### src/rtl/dmem_stream_loader.sv
// ---------------------------------------------------------------------------
// dmem_stream_loader
//
// Preloads the datapath's data memory from a byte stream while the datapath
// is held in reset. Every three accepted bytes are packed little-endian into
// one DATA_WIDTH word and written at consecutive addresses starting at 0.
// Once LOAD_WORDS words have been written the datapath reset is released.
//
// Ports:
//   clk, rst      rising-edge clock, synchronous active-high reset
//   start         one-cycle pulse that begins a load session (IDLE or DONE)
//   in_valid      byte present on in_data
//   in_data       stream byte
//   in_ready      loader accepts a byte this cycle (combinational, RECV only)
//   mem_we        data memory write strobe, one cycle per word
//   mem_addr      data memory write address
//   mem_wdata     data memory write data
//   cpu_rst       datapath reset, high until loading completes
//   busy          session in progress (RECV or WRITE)
//   done          load complete
//   fmt_error     sticky: unused high bits of a third byte were nonzero
//   word_count    words written this session
// ---------------------------------------------------------------------------
module dmem_stream_loader #(
  parameter int DATA_WIDTH    = 20,
  parameter int ADDRESS_WIDTH = 8,
  parameter int MEM_SIZE      = 256,
  parameter int LOAD_WORDS    = 256
) (
  input  logic                     clk,
  input  logic                     rst,
  input  logic                     start,
  input  logic                     in_valid,
  input  logic [7:0]               in_data,
  output logic                     in_ready,
  output logic                     mem_we,
  output logic [ADDRESS_WIDTH-1:0] mem_addr,
  output logic [DATA_WIDTH-1:0]    mem_wdata,
  output logic                     cpu_rst,
  output logic                     busy,
  output logic                     done,
  output logic                     fmt_error,
  output logic [ADDRESS_WIDTH:0]   word_count
);

  // Number of bits the third byte contributes to a word; the rest of that
  // byte must be zero or the stream is malformed.
  localparam int HIGH_BITS = DATA_WIDTH - 16;

  // Session length, kept inside 1..MEM_SIZE so a bad parameter can never
  // drive writes past the end of the memory.
  localparam int WORD_LIMIT = (LOAD_WORDS > MEM_SIZE) ? MEM_SIZE :
                              ((LOAD_WORDS < 1) ? 1 : LOAD_WORDS);
  localparam logic [ADDRESS_WIDTH:0] LAST_COUNT = (ADDRESS_WIDTH+1)'(WORD_LIMIT);

  // Bits of the third byte that fall outside the word.
  localparam logic [7:0] HIGH_MASK = 8'hFF << HIGH_BITS;

  typedef enum logic [1:0] {
    IDLE,
    RECV,
    WRITE,
    DONE
  } state_t;

  state_t      state;
  state_t      next_state;
  logic [1:0]  byte_cnt;
  logic [15:0] asm_lo;
  logic        xfer;
  logic        last_word;

  // A byte moves only when both sides agree in the same cycle. last_word
  // tells the WRITE cycle whether this word finishes the session.
  always_comb begin
    xfer      = in_valid & in_ready;
    last_word = ((word_count + 1'b1) == LAST_COUNT);
  end

  // State register: rst forces IDLE from any state, including mid-word.
  always_ff @(posedge clk) begin
    if (rst) begin
      state <= IDLE;
    end else begin
      state <= next_state;
    end
  end

  // Next-state logic. start is honoured only in IDLE and DONE, so a pulse
  // during a session is ignored. WRITE always lasts exactly one cycle.
  always_comb begin
    next_state = state;
    case (state)
      IDLE:    if (start) next_state = RECV;
      RECV:    if (xfer && (byte_cnt == 2'd2)) next_state = WRITE;
      WRITE:   next_state = last_word ? DONE : RECV;
      DONE:    if (start) next_state = RECV;
      default: next_state = IDLE;
    endcase
  end

  // The only combinational output: the loader is ready exactly in RECV.
  always_comb begin
    in_ready = (state == RECV);
  end

  // Registered outputs and datapath. Status flags are registered from
  // next_state so they change on the same edge as the state itself; in
  // particular cpu_rst falls on the edge where done rises. The memory write
  // is launched on the edge that accepts the third byte, so mem_we is high
  // for the single WRITE cycle. On the last word mem_addr is held instead of
  // incremented so a full-depth load never wraps back to address 0.
  always_ff @(posedge clk) begin
    if (rst) begin
      byte_cnt   <= 2'd0;
      asm_lo     <= '0;
      mem_we     <= 1'b0;
      mem_addr   <= '0;
      mem_wdata  <= '0;
      cpu_rst    <= 1'b1;
      busy       <= 1'b0;
      done       <= 1'b0;
      fmt_error  <= 1'b0;
      word_count <= '0;
    end else begin
      mem_we  <= 1'b0;
      busy    <= (next_state == RECV) || (next_state == WRITE);
      done    <= (next_state == DONE);
      cpu_rst <= (next_state != DONE);

      case (state)
        IDLE, DONE: begin
          if (start) begin
            mem_addr   <= '0;
            word_count <= '0;
            byte_cnt   <= 2'd0;
            fmt_error  <= 1'b0;
          end
        end

        RECV: begin
          if (xfer) begin
            case (byte_cnt)
              2'd0: begin
                asm_lo[7:0] <= in_data;
                byte_cnt    <= 2'd1;
              end
              2'd1: begin
                asm_lo[15:8] <= in_data;
                byte_cnt     <= 2'd2;
              end
              default: begin
                mem_wdata <= {in_data[HIGH_BITS-1:0], asm_lo};
                mem_we    <= 1'b1;
                byte_cnt  <= 2'd0;
                if ((in_data & HIGH_MASK) != 8'd0) begin
                  fmt_error <= 1'b1;
                end
              end
            endcase
          end
        end

        WRITE: begin
          word_count <= word_count + 1'b1;
          if (!last_word) begin
            mem_addr <= mem_addr + 1'b1;
          end
        end

        default: begin
        end
      endcase
    end
  end

endmodule

### config.mk
export PLATFORM = ihp-sg13g2
export DESIGN_NAME = dmem_stream_loader
export DESIGN_NICKNAME = d
export VERILOG_FILES = /design/src/rtl/dmem_stream_loader.sv
export SDC_FILE = /design/constraint.sdc
export NUM_CORES = 1
export LEC_CHECK = 0
export BUFFER_PORTS_ARGS = -buffer_cell sg13g2_buf_2
export CORE_MARGIN = 17
export CORE_UTILIZATION = 40
export DETAILED_ROUTE_END_ITERATION = 7
export PLACE_DENSITY = 0.62
export REMOVE_ABC_BUFFERS = 1
export SKIP_LAST_GASP = 1
export SLEW_MARGIN = 0
export SYNTH_ARGS = -nofsm -noshare
export SYNTH_HDL_FRONTEND = slang
export SYNTH_SLANG_ARGS = --single-unit
### constraint.sdc
create_clock -name clk -period 1 [get_ports clk]
set_input_delay 0.05 -clock clk [delete_from_list [all_inputs] [get_ports clk]]
set_output_delay 0.05 -clock clk [all_outputs]
set_load 0.01 [all_outputs]
==> summary.txt, run 1 <==
Placed design
  – Pre-CTS setup slack: -0.0519 ns
  – Inst Count DP: 468
  – Routability Congestion: 0.488
  – Post-DP HPWL: 7.55 mm
  – Port Buf Inserts: 54

Routing
  – Via/cell ratio: 5.03
  – Final ANT Viol Nets: 0
  – First-pass DRT Iterations: 4
  – Routed via count: 2568
  – Routed WL: 10.3 mm
  – Initial DRC count: 137
  – Drt wl/cell: 20.1 um
  – Drt drc: 0

Timing
  – Final slew viol count: 0
  – Fin crit share: 105%
  – Max-fanout violation count: 1
  – Max-Slew Margin vs Limit: 92.4%
  – Worst Clk Skew: 0.00252 ns
  – Worst slew pin tran: 0.191 ns
  – F_max: 951 MHz
  – RSZ-0062 raised after global routing: true
  – Hold Vio Cnt, Final: 0
  – Fin worst setup slack: -0.0517 ns
  – Tmin final: 1.05 ns
  – Final setup viols: 27

Floorplan
  – Die H: 149 um
  – Initial Util: 42.1%
  – Core area: 0.0126 sq mm
  – Rows: 29
  – IO Count: 55
  – Tap Cells: 0
  – X dimension of the die: 149 um
  – Die area: 0.0222 sq mm

Clocking
  – TritonCTS clock tree: done
  – Htree depth: 4
  – Root buffer cell: buf_4
  – Clock tree sinks: 62
  – CTS clk-pin slew, worst paths: 0.03 ns
  – Worst-Skew Late Latency: 0.33 ns
  – Longest Clk Path Bufs: 2
  – CTS buffer count: 17

Critical path
  – Critical Path Max Stage Delay: 0.20 ns
  – CP Data Required Time: 1.21 ns
  – CP cell instances: mux2_1 -> a21o_1 -> nand3_1 -> buf_2 -> mux2_1 -> and2_1
  – WP data arrival: 1.27 ns
  – CP dominant cell by count: mux2_1
  – Critical path fanouts, max: 5
  – Crit path launch type: register
  – Critical Path Sink Type: register
  – Slowest-stage cell, CP: dfrbpq_2
  – CP Class: reg -> reg

Hold path
  – Hold crit path type: in -> reg

Pwr
  – Peak supply drop: 10.3 mV
  – Static Leak: 357 nW
  – Power Density: 735 mW/mm^2

Yosys
  – Post-synth design cell area: 0.00529 sq mm
  – Yosys cell types: 30
  – Post-synthesis sequential area ratio: 57.4%
  – Synth Warn #: 1
  – Syn_area_per_cell: 17.1 sq um
  – Synth Register Bits: 62
  – Syn Inst Count: 309

Global route
  – Initial antenna violation count: 0
  – First-pass GRT wire length: 16.2 mm
  – Tot GR Track Use: 6.47%
  – Largest net degree at the start of global routing: 17
  – GRT overflow: 0
  – Vias in the first global route: 2666

Final layout
  – NumNets Final: 523
  – Commonest cells after routing, fill and taps aside: 66 x buf_2, 62 x tiehi, 60 x dfrbpq_1
  – Diode count: 0
  – Most common cell after layout, fill and taps aside: buf_2
  – Post-Layout Cell Count: 511
  – Layout area overhead: 41.7%
  – Fillers: 693
  – Share of cells above drive strength 1: 26.6%

Run status
  – Violations in the final reports: max-fanout violations, negative setup slack
  – Status: finished with violations

Run
  – Max Cap Viol: 0
## flip-flops by register name, summed over array words and instances, names as in the netlist
| signal | count |
|---|---|
| mem_we | 1 |
| asm_lo | 16 |
| done | 1 |
| state | 2 |
| fmt_error | 1 |
| cpu_rst | 1 |
| word_count | 9 |
| mem_wdata | 20 |
| busy | 1 |
| byte_cnt | 2 |
| mem_addr | 8 |
## layer usage
metal | vias up | track usage (%) | wire (um)
Metal5 | - | 0 | 0
Metal1 | 1444 | - | -
Metal3 | 29 | 9.99 | 4270
Metal4 | 0 | 0 | 110
Metal2 | 1095 | 16.6 | 5880
## logic make-up after synthesis
logic type	Yosys count	share of synthesized area [%]
AO/OA/AOI/OAI	75	13.4
buffers and inverters	29	4.25
flip-flops	62	57.4
XOR/XNOR	2	0.549
multiplexers	9	3.09
other	1	0.137
AND/OR/NAND/NOR	131	21.1
## final cells by class
| class | instances | area (sq um) | area share (%) |
|---|---|---|---|
| Inverter | 11 | 59.9 | 0.799 |
| Tie cell | 62 | 450 | 6.00 |
| Sequential cell | 62 | 3040 | 40.6 |
| Timing Repair Buffer | 140 | 1380 | 18.5 |
| Multi-Input combinational cell | 217 | 2160 | 28.8 |
| Clock buffer | 17 | 392 | 5.23 |
| Clock inverter | 2 | 10.9 | 0.145 |
## power breakdown
group | internal, W | switching, W
clock network | 0.00121 | 0.000676
logic | 0.000104 | 0.000131
registers | 0.00338 | 0.00000908
total | 0.00469 | 0.000816
## Yosys cell counts, drive strengths merged
| cell | number | share of area, % |
|---|---|---|
| a21o | 3 | 0.72 |
| a21oi | 56 | 9.9 |
| a22oi | 2 | 0.41 |
| and2 | 12 | 2.1 |
| and3 | 6 | 1.4 |
| and4 | 1 | 0.27 |
| buf | 18 | 3.1 |
| dfrbpq | 62 | 57 |
| inv | 11 | 1.1 |
| mux2 | 9 | 3.1 |
| nand2 | 62 | 8.5 |
| nand2b | 3 | 0.51 |
| nand3 | 9 | 1.5 |
| nand3b | 5 | 1.2 |
| nand4 | 7 | 1.4 |
| nor2 | 14 | 1.9 |
| nor2b | 4 | 0.82 |
| nor3 | 6 | 1.0 |
| nor4 | 1 | 0.21 |
| o21ai | 14 | 2.4 |
| or2 | 1 | 0.17 |
| tiehi | 1 | 0.14 |
| xnor2 | 1 | 0.27 |
| xor2 | 1 | 0.27 |
## worst max-delay path: cells and delay by family, from the launching register on
kind	cells	cell delay, ns
muxes	2	0.29
and+or+nand+nor	2	0.20
DFF	1	0.20
AOI/OAI and AO/OA	1	0.12
buffers and inverters	1	0.13
## metrics by stage
step	cell area [sq um]	TNS [ns]	util, %	total power [W]	hold slack [ns]
2_1_floorplan	5570	-10.75	-	0.00350	0.103
3_3_place_gp	6560	-0.687	52.2	0.00359	0.244
3_5_place_dp	6560	-0.899	52.2	0.00359	0.245
4_1_cts	7160	-0.109	56.9	0.00552	0.137
5_1_grt	7500	-2.99	59.6	0.00570	0.152
6_report	7500	-0.831	59.6	0.00551	0.151
## worst paths after layout
kind / start / end / slack [ns] / depth (start not counted)
worst max register to register: state[0] / asm_lo[13] / -0.05 / 6
worst min-delay path: in_valid / state[1] / 0.15 / 5
worst min register to register: asm_lo[3] / mem_wdata[3] / 0.29 / 2
worst max-delay path: state[0] / asm_lo[13] / -0.05 / 6
## what timing repair did
item / 4_1_cts / 5_1_grt
pin swaps: 5 / 24
setup endpoints to repair: 47 / 58
hold endpoints to repair: 22 / 0
resized for setup: 2 / 51
setup buffers: 3 / 11
hold buffers: 10 / 0
Power figures use the tool's default switching activity.
==> run 2: changes to the inputs <==
--- a/config.mk
+++ b/config.mk
@@ -7,9 +7,9 @@
 export LEC_CHECK = 0
 export BUFFER_PORTS_ARGS = -buffer_cell sg13g2_buf_2
 export CORE_MARGIN = 17
-export CORE_UTILIZATION = 40
+export CORE_UTILIZATION = 44
 export DETAILED_ROUTE_END_ITERATION = 7
-export PLACE_DENSITY = 0.62
+export PLACE_DENSITY = 0.67
 export REMOVE_ABC_BUFFERS = 1
 export SKIP_LAST_GASP = 1
 export SLEW_MARGIN = 0
==> summary.txt, run 2 (synthesis results as in run 1) <==
Run status
  – Status: finished with violations
  – Violations in the final reports: max-fanout violations, negative setup slack

Pwr
  – Total chip power: 0.00550 W (-0.12%)
  – Power Density: 720 mW/mm^2 (-2.1%)
  – Peak supply drop: 6.91 mV (-33%)
  – Static Leak: 291 nW (-18%)

Critical path
  – Critical Path Max Stage Delay: 0.20 ns (about the same)
  – Slowest-stage cell, CP: dfrbpq_2
  – WP data arrival: 1.29 ns (+0.02 ns)
  – Crit path launch type: register
  – Crit path launch: state[0]
  – Crit path buffers/inverters: 1 (unchanged)
  – CP Data Required Time: 1.21 ns (about the same)
  – CP dominant cell by count: mux2_1
  – CP Class: reg -> reg
  – RR Startpoint: state[0]
  – Critical Path Sink Type: register
  – Critical path fanouts, max: 8 (+3)
  – CP delay by family, top: multiplexers
  – CP cell instances: mux2_1 -> a21o_1 -> nand3_1 -> buf_8 -> mux2_1 -> and2_1

Final layout
  – Fillers: 584 (-16%)
  – Register area: 0.00304 sq mm (unchanged)
  – Area occupied by multi-input gates: 0.00230 sq mm (+6.6%)
  – Share of cells above drive strength 1: 34.6% (+8.0 points)
  – Largest Register: mem_wdata
  – NumNets Final: 512 (-2.1%)
  – Final core occ: 66.3% (+6.7 points)
  – Most common cell after layout, fill and taps aside: buf_2
  – Finished Cell Area: 0.00764 sq mm (+2.0%)
  – Diode count: 0 (unchanged)
  – Commonest cells after routing, fill and taps aside: 65 x buf_2, 62 x tiehi, 60 x dfrbpq_1
  – Layout area overhead: 44.5%
  – Max FFs per register: 20 (unchanged)
  – Biggest regs: mem_wdata (20), asm_lo (16), word_count (9)

Clocking
  – CTS buffer count: 17 (unchanged)
  – Longest Clk Path Bufs: 2 (unchanged)
  – Htree depth: 4 (unchanged)
  – Worst-Skew Late Latency: 0.33 ns (about the same)
  – Clock tree sinks: 62 (unchanged)
  – TritonCTS clock tree: done
  – CTS clk-pin slew, worst paths: 0.03 ns (about the same)
  – Root buffer cell: buf_4

Placed design
  – Routability Congestion: 0.471 (-3.4%)
  – Port Buf Inserts: 54 (unchanged)
  – Pre-CTS setup slack: -0.0684 ns (-0.0165 ns)
  – DP Area: 0.00653 sq mm (-0.50%)
  – Post-DP HPWL: 7.51 mm (-0.47%)

Floorplan
  – Tap Cells: 0 (unchanged)
  – IO Count: 55 (unchanged)
  – Die area: 0.0206 sq mm (-7.1%)
  – Initial Util: 45.9% (+3.8 points)
  – Die H: 144 um (-3.6%)
  – X dimension of the die: 144 um (-3.6%)
  – Core area: 0.0115 sq mm (-8.3%)
  – Rows: 28 (-3.4%)

Timing
  – Worst Clk Skew: 0.00431 ns (+0.00179 ns)
  – Final slew viol count: 0 (unchanged)
  – Tmin final: 1.08 ns (+0.0264 ns)
  – Fin worst setup slack: -0.0781 ns (-0.0264 ns)
  – Max-fanout violation count: 1 (unchanged)
  – Final setup viols: 21 (-22%)
  – Max-Slew Margin vs Limit: 91.4% (-0.97 points)
  – Post-route setup TNS: -0.885 ns (-0.0546 ns)
  – Fin crit share: 108% (+2.6 points)
  – RSZ-0062 raised after global routing: true
  – Worst slew pin tran: 0.216 ns (+0.0243 ns)
  – Hold Vio Cnt, Final: 0 (unchanged)
  – F_max: 928 MHz (-2.4%)

Global route
  – Initial antenna violation count: 0 (unchanged)
  – Vias in the first global route: 2677 (+0.41%)
  – First-pass GRT wire length: 16.0 mm (-1.3%)
  – Tot GR Track Use: 7.00% (+0.53 points)
  – Largest net degree at the start of global routing: 17 (unchanged)
  – GRT overflow: 0 (unchanged)

Routing
  – Final ANT Viol Nets: 0 (unchanged)
  – First-pass DRT Iterations: 4 (unchanged)
  – Routed via count: 2599 (+1.2%)
  – Routed WL: 10.4 mm (+1.3%)
  – Initial DRC count: 105 (-23%)
  – Drt drc: 0 (unchanged)
  – Via/cell ratio: 5.20 (+3.4%)
  – Drt wl/cell: 20.8 um (+3.5%)

Run
  – Max Cap Viol: 0 (unchanged)

Hold path
  – Hold crit path type: in -> reg
  – Worst hold start: start
-- run 2: changes by cell type in the layout (fill, tap and decap cells not counted), moves of 3 or more --
cell,change
nand2_2,+34
nand2_1,-34
buf_4,-3
buf_1,-11
a21oi_2,+7
a21oi_1,-7
-- run 2: path summary, 6_finish.rpt --
kind	endpoint	slack (ns)	cells after the start
worst max-delay path	asm_lo[10]	-0.08	6
worst min-delay path	state[0]	0.02	3
worst max register to register	asm_lo[10]	-0.08	6
worst min register to register	mem_wdata[2]	0.29	2
-- run 2: repair_timing --
| item | in CTS | in global routing |
|---|---|---|
| gates resized for setup | 7 | 87 |
| setup endpoints to repair | 52 | 59 |
| pin swaps | 1 | 33 |
| setup buffers | 7 | 7 |
| hold endpoints to repair | 19 | 0 |
| hold buffers | 10 | 0 |
-- run 2: power by group --
group | internal (W) | total [W] | switching [W]
combinational | 0.0000964 | 0.000228 | 0.000132
sequential | 0.00338 | 0.00339 | 0.0000110
clock | 0.00121 | 0.00188 | 0.000674
-- run 2: through the flow --
stage	hold WS (ns)	instances
3_5_place_dp	0.244	461
6_report	0.0180	500
5_1_grt	0.0204	500
4_1_cts	0.00824	497
3_3_place_gp	0.244	461
2_1_floorplan	0.103	352
-- run 2: layer usage --
layer	track usage [%]	wire, um	vias up
Metal5	0	0	-
Metal4	0	225	0
Metal3	10.3	4100	44
Metal2	18.6	6070	1130
Metal1	-	-	1425
-- run 2: layout make-up --
| cell class | count | share of cell area (%) |
|---|---|---|
| Clock buffer | 17 | 5.13 |
| Sequential cell | 62 | 39.8 |
| Clock inverter | 2 | 0.142 |
| Timing Repair Buffer | 129 | 18.2 |
| Multi-Input combinational cell | 217 | 30.1 |
| Tie cell | 62 | 5.89 |
| Inverter | 11 | 0.807 |
-- run 2: worst min-delay path, delay by kind of cell --
family                 cells  cell delay (ns)
buffers and inverters      1             0.09
AOI/OAI and AO/OA          2             0.17
==> run 3: changes to the inputs <==
--- a/config.mk
+++ b/config.mk
@@ -7,9 +7,9 @@
 export LEC_CHECK = 0
 export BUFFER_PORTS_ARGS = -buffer_cell sg13g2_buf_2
 export CORE_MARGIN = 17
-export CORE_UTILIZATION = 44
+export CORE_UTILIZATION = 36
 export DETAILED_ROUTE_END_ITERATION = 7
-export PLACE_DENSITY = 0.67
+export PLACE_DENSITY = 0.56
 export REMOVE_ABC_BUFFERS = 1
 export SKIP_LAST_GASP = 1
 export SLEW_MARGIN = 0
==> summary.txt, run 3 (synthesis results as in run 1) <==
Run status
  – Status: finished with violations
  – Violations in the final reports: max-fanout violations, negative setup slack

Hold path
  – Hold crit path type: in -> reg

Timing
  – Hold slack final: 0.0515 ns (+0.0335 ns)
  – Worst slew pin tran: 0.233 ns (+0.0176 ns)
  – Max-fanout violation count: 1 (unchanged)
  – Final slew viol count: 0 (unchanged)
  – F_max: 918 MHz (-0.98%)
  – Hold Vio Cnt, Final: 0 (unchanged)
  – Post-route setup TNS: -1.20 ns (-0.312 ns)
  – RSZ-0062 raised after global routing: true
  – Tmin final: 1.09 ns (+0.0107 ns)
  – Final setup viols: 29 (+38%)
  – Max-Slew Margin vs Limit: 90.7% (-0.70 points)
  – Worst Clk Skew: 0.00315 ns (-0.00116 ns)
  – Fin worst setup slack: -0.0888 ns (-0.0107 ns)
  – Fin crit share: 109% (+1.1 points)

Global route
  – First-pass GRT wire length: 16.4 mm (+2.6%)
  – GRT overflow: 0 (unchanged)
  – Vias in the first global route: 2636 (-1.5%)
  – Tot GR Track Use: 6.00% (-1.0 points)
  – Initial antenna violation count: 0 (unchanged)
  – Largest net degree at the start of global routing: 17 (unchanged)

Clocking
  – CTS clk-pin slew, worst paths: 0.03 ns (about the same)
  – Root buffer cell: buf_4
  – Htree depth: 4 (unchanged)
  – Worst-Skew Late Latency: 0.33 ns (about the same)
  – Clock tree sinks: 62 (unchanged)
  – TritonCTS clock tree: done
  – Longest Clk Path Bufs: 2 (unchanged)
  – CTS buffer count: 17 (unchanged)

Final layout
  – Biggest regs: mem_wdata (20), asm_lo (16), word_count (9)
  – Largest Register: mem_wdata
  – Commonest cells after routing, fill and taps aside: 62 x tiehi, 62 x buf_2, 60 x dfrbpq_1
  – Final core occ: 55.5% (-11 points)
  – Share of cells above drive strength 1: 34.0% (-0.61 points)
  – Layout area overhead: 48.0%
  – Diode count: 0 (unchanged)
  – Post-Layout Cell Count: 509 (+1.8%)
  – NumNets Final: 521 (+1.8%)
  – Max FFs per register: 20 (unchanged)

Routing
  – DRT Metal2 WL: 5.81 mm (-4.3%)
  – Metal3 WL: 4.35 mm (+6.0%)
  – Routed via count: 2554 (-1.7%)
  – Drt drc: 0 (unchanged)
  – Metal4 Wirelength: 134 um (-40%)
  – Final ANT Viol Nets: 0 (unchanged)
  – Routed WL: 10.3 mm (-1.0%)
  – Top sig layer: Metal4
  – Drt wl/cell: 20.2 um (-2.8%)
  – Initial DRC count: 160 (+52%)
  – First-pass DRT Iterations: 4 (unchanged)
  – Via/cell ratio: 5.02 (-3.5%)

Critical path
  – Critical Path Sink Type: register
  – CP Class: reg -> reg
  – CP cell instances: mux2_1 -> a21o_1 -> nand3_1 -> buf_8 -> mux2_1 -> and2_1
  – WP data arrival: 1.30 ns (about the same)
  – Critical path fanouts, max: 8 (unchanged)
  – Crit path launch type: register
  – CP delay by family, top: multiplexers
  – Critical Path Max Stage Delay: 0.20 ns (about the same)
  – Slowest-stage cell, CP: dfrbpq_2
  – CP Data Required Time: 1.21 ns (about the same)
  – Crit path buffers/inverters: 1 (unchanged)
  – CP dominant cell by count: mux2_1

Floorplan
  – X dimension of the die: 155 um (+8.1%)
  – Rows: 31 (+11%)
  – IO Count: 55 (unchanged)
  – Initial Util: 37.5% (-8.4 points)
  – Tap Cells: 0 (unchanged)
  – Die H: 155 um (+8.1%)
  – Core area: 0.0141 sq mm (+22%)
  – Die area: 0.0241 sq mm (+17%)

Run
  – Max Cap Viol: 0 (unchanged)

Pwr
  – Static Leak: 433 nW (+48%)
  – Power Density: 705 mW/mm^2 (-2.0%)
  – Peak supply drop: 10.1 mV (+46%)

Placed design
  – Pre-CTS setup slack: -0.0748 ns (-0.00637 ns)
  – Port Buf Inserts: 54 (unchanged)
  – Inst Count DP: 467 (+1.3%)
  – Post-DP HPWL: 7.64 mm (+1.7%)
  – Routability Congestion: 0.479 (+1.5%)
-- run 3: what timing repair did --
| action | CTS | global route |
|---|---|---|
| setup endpoints to repair | 39 | 58 |
| pin swaps | 7 | 46 |
| setup buffers | 9 | 8 |
| hold endpoints to repair | 19 | 0 |
| hold buffers | 10 | 0 |
| resized for setup | 9 | 90 |
-- run 3: path summary, 6_finish.rpt --
path	end	cells after the start	slack, ns	from
min	busy	4	0.05	start
max	asm_lo[13]	6	-0.09	state[0]
min reg2reg	mem_wdata[3]	2	0.29	mem_wdata[3]
max reg2reg	asm_lo[13]	6	-0.09	state[0]
-- run 3: per-layer routing --
layer / vias to the layer above / GRT usage [%]
Metal4: 0 / 0
Metal2: 1088 / 15.9
Metal5: - / 0
Metal3: 26 / 8.91
Metal1: 1440 / -
-- run 3: report_power, final --
group / total (W) / internal [W] / switching [W]
Sequential: 0.00339 / 0.00338 / 0.00000986
Combinational: 0.000237 / 0.000105 / 0.000132
Clock: 0.00190 / 0.00121 / 0.000687
-- run 3: metrics by stage --
stage / instance area [sq um] / power (W)
floorplan: 5570 / 0.00350
CTS: 7270 / 0.00554
global route: 7830 / 0.00571
detailed placement: 6600 / 0.00359
global placement: 6600 / 0.00359
finish: 7830 / 0.00552
-- run 3: area by class of cell --
type | instances | area [sq um]
Clock buffer | 17 | 392
Inverter | 11 | 59.9
Timing Repair Buffer | 138 | 1580
Fill cell | 822 | 6290
Clock inverter | 2 | 10.9
Tie cell | 62 | 450
Sequential cell | 62 | 3040
Multi-Input combinational cell | 217 | 2300
-- run 3: worst min-delay path: cells and delay by family --
| kind | cells | cell delay [ns] |
|---|---|---|
| simple gates | 3 | 0.21 |
| buf+inv | 1 | 0.09 |
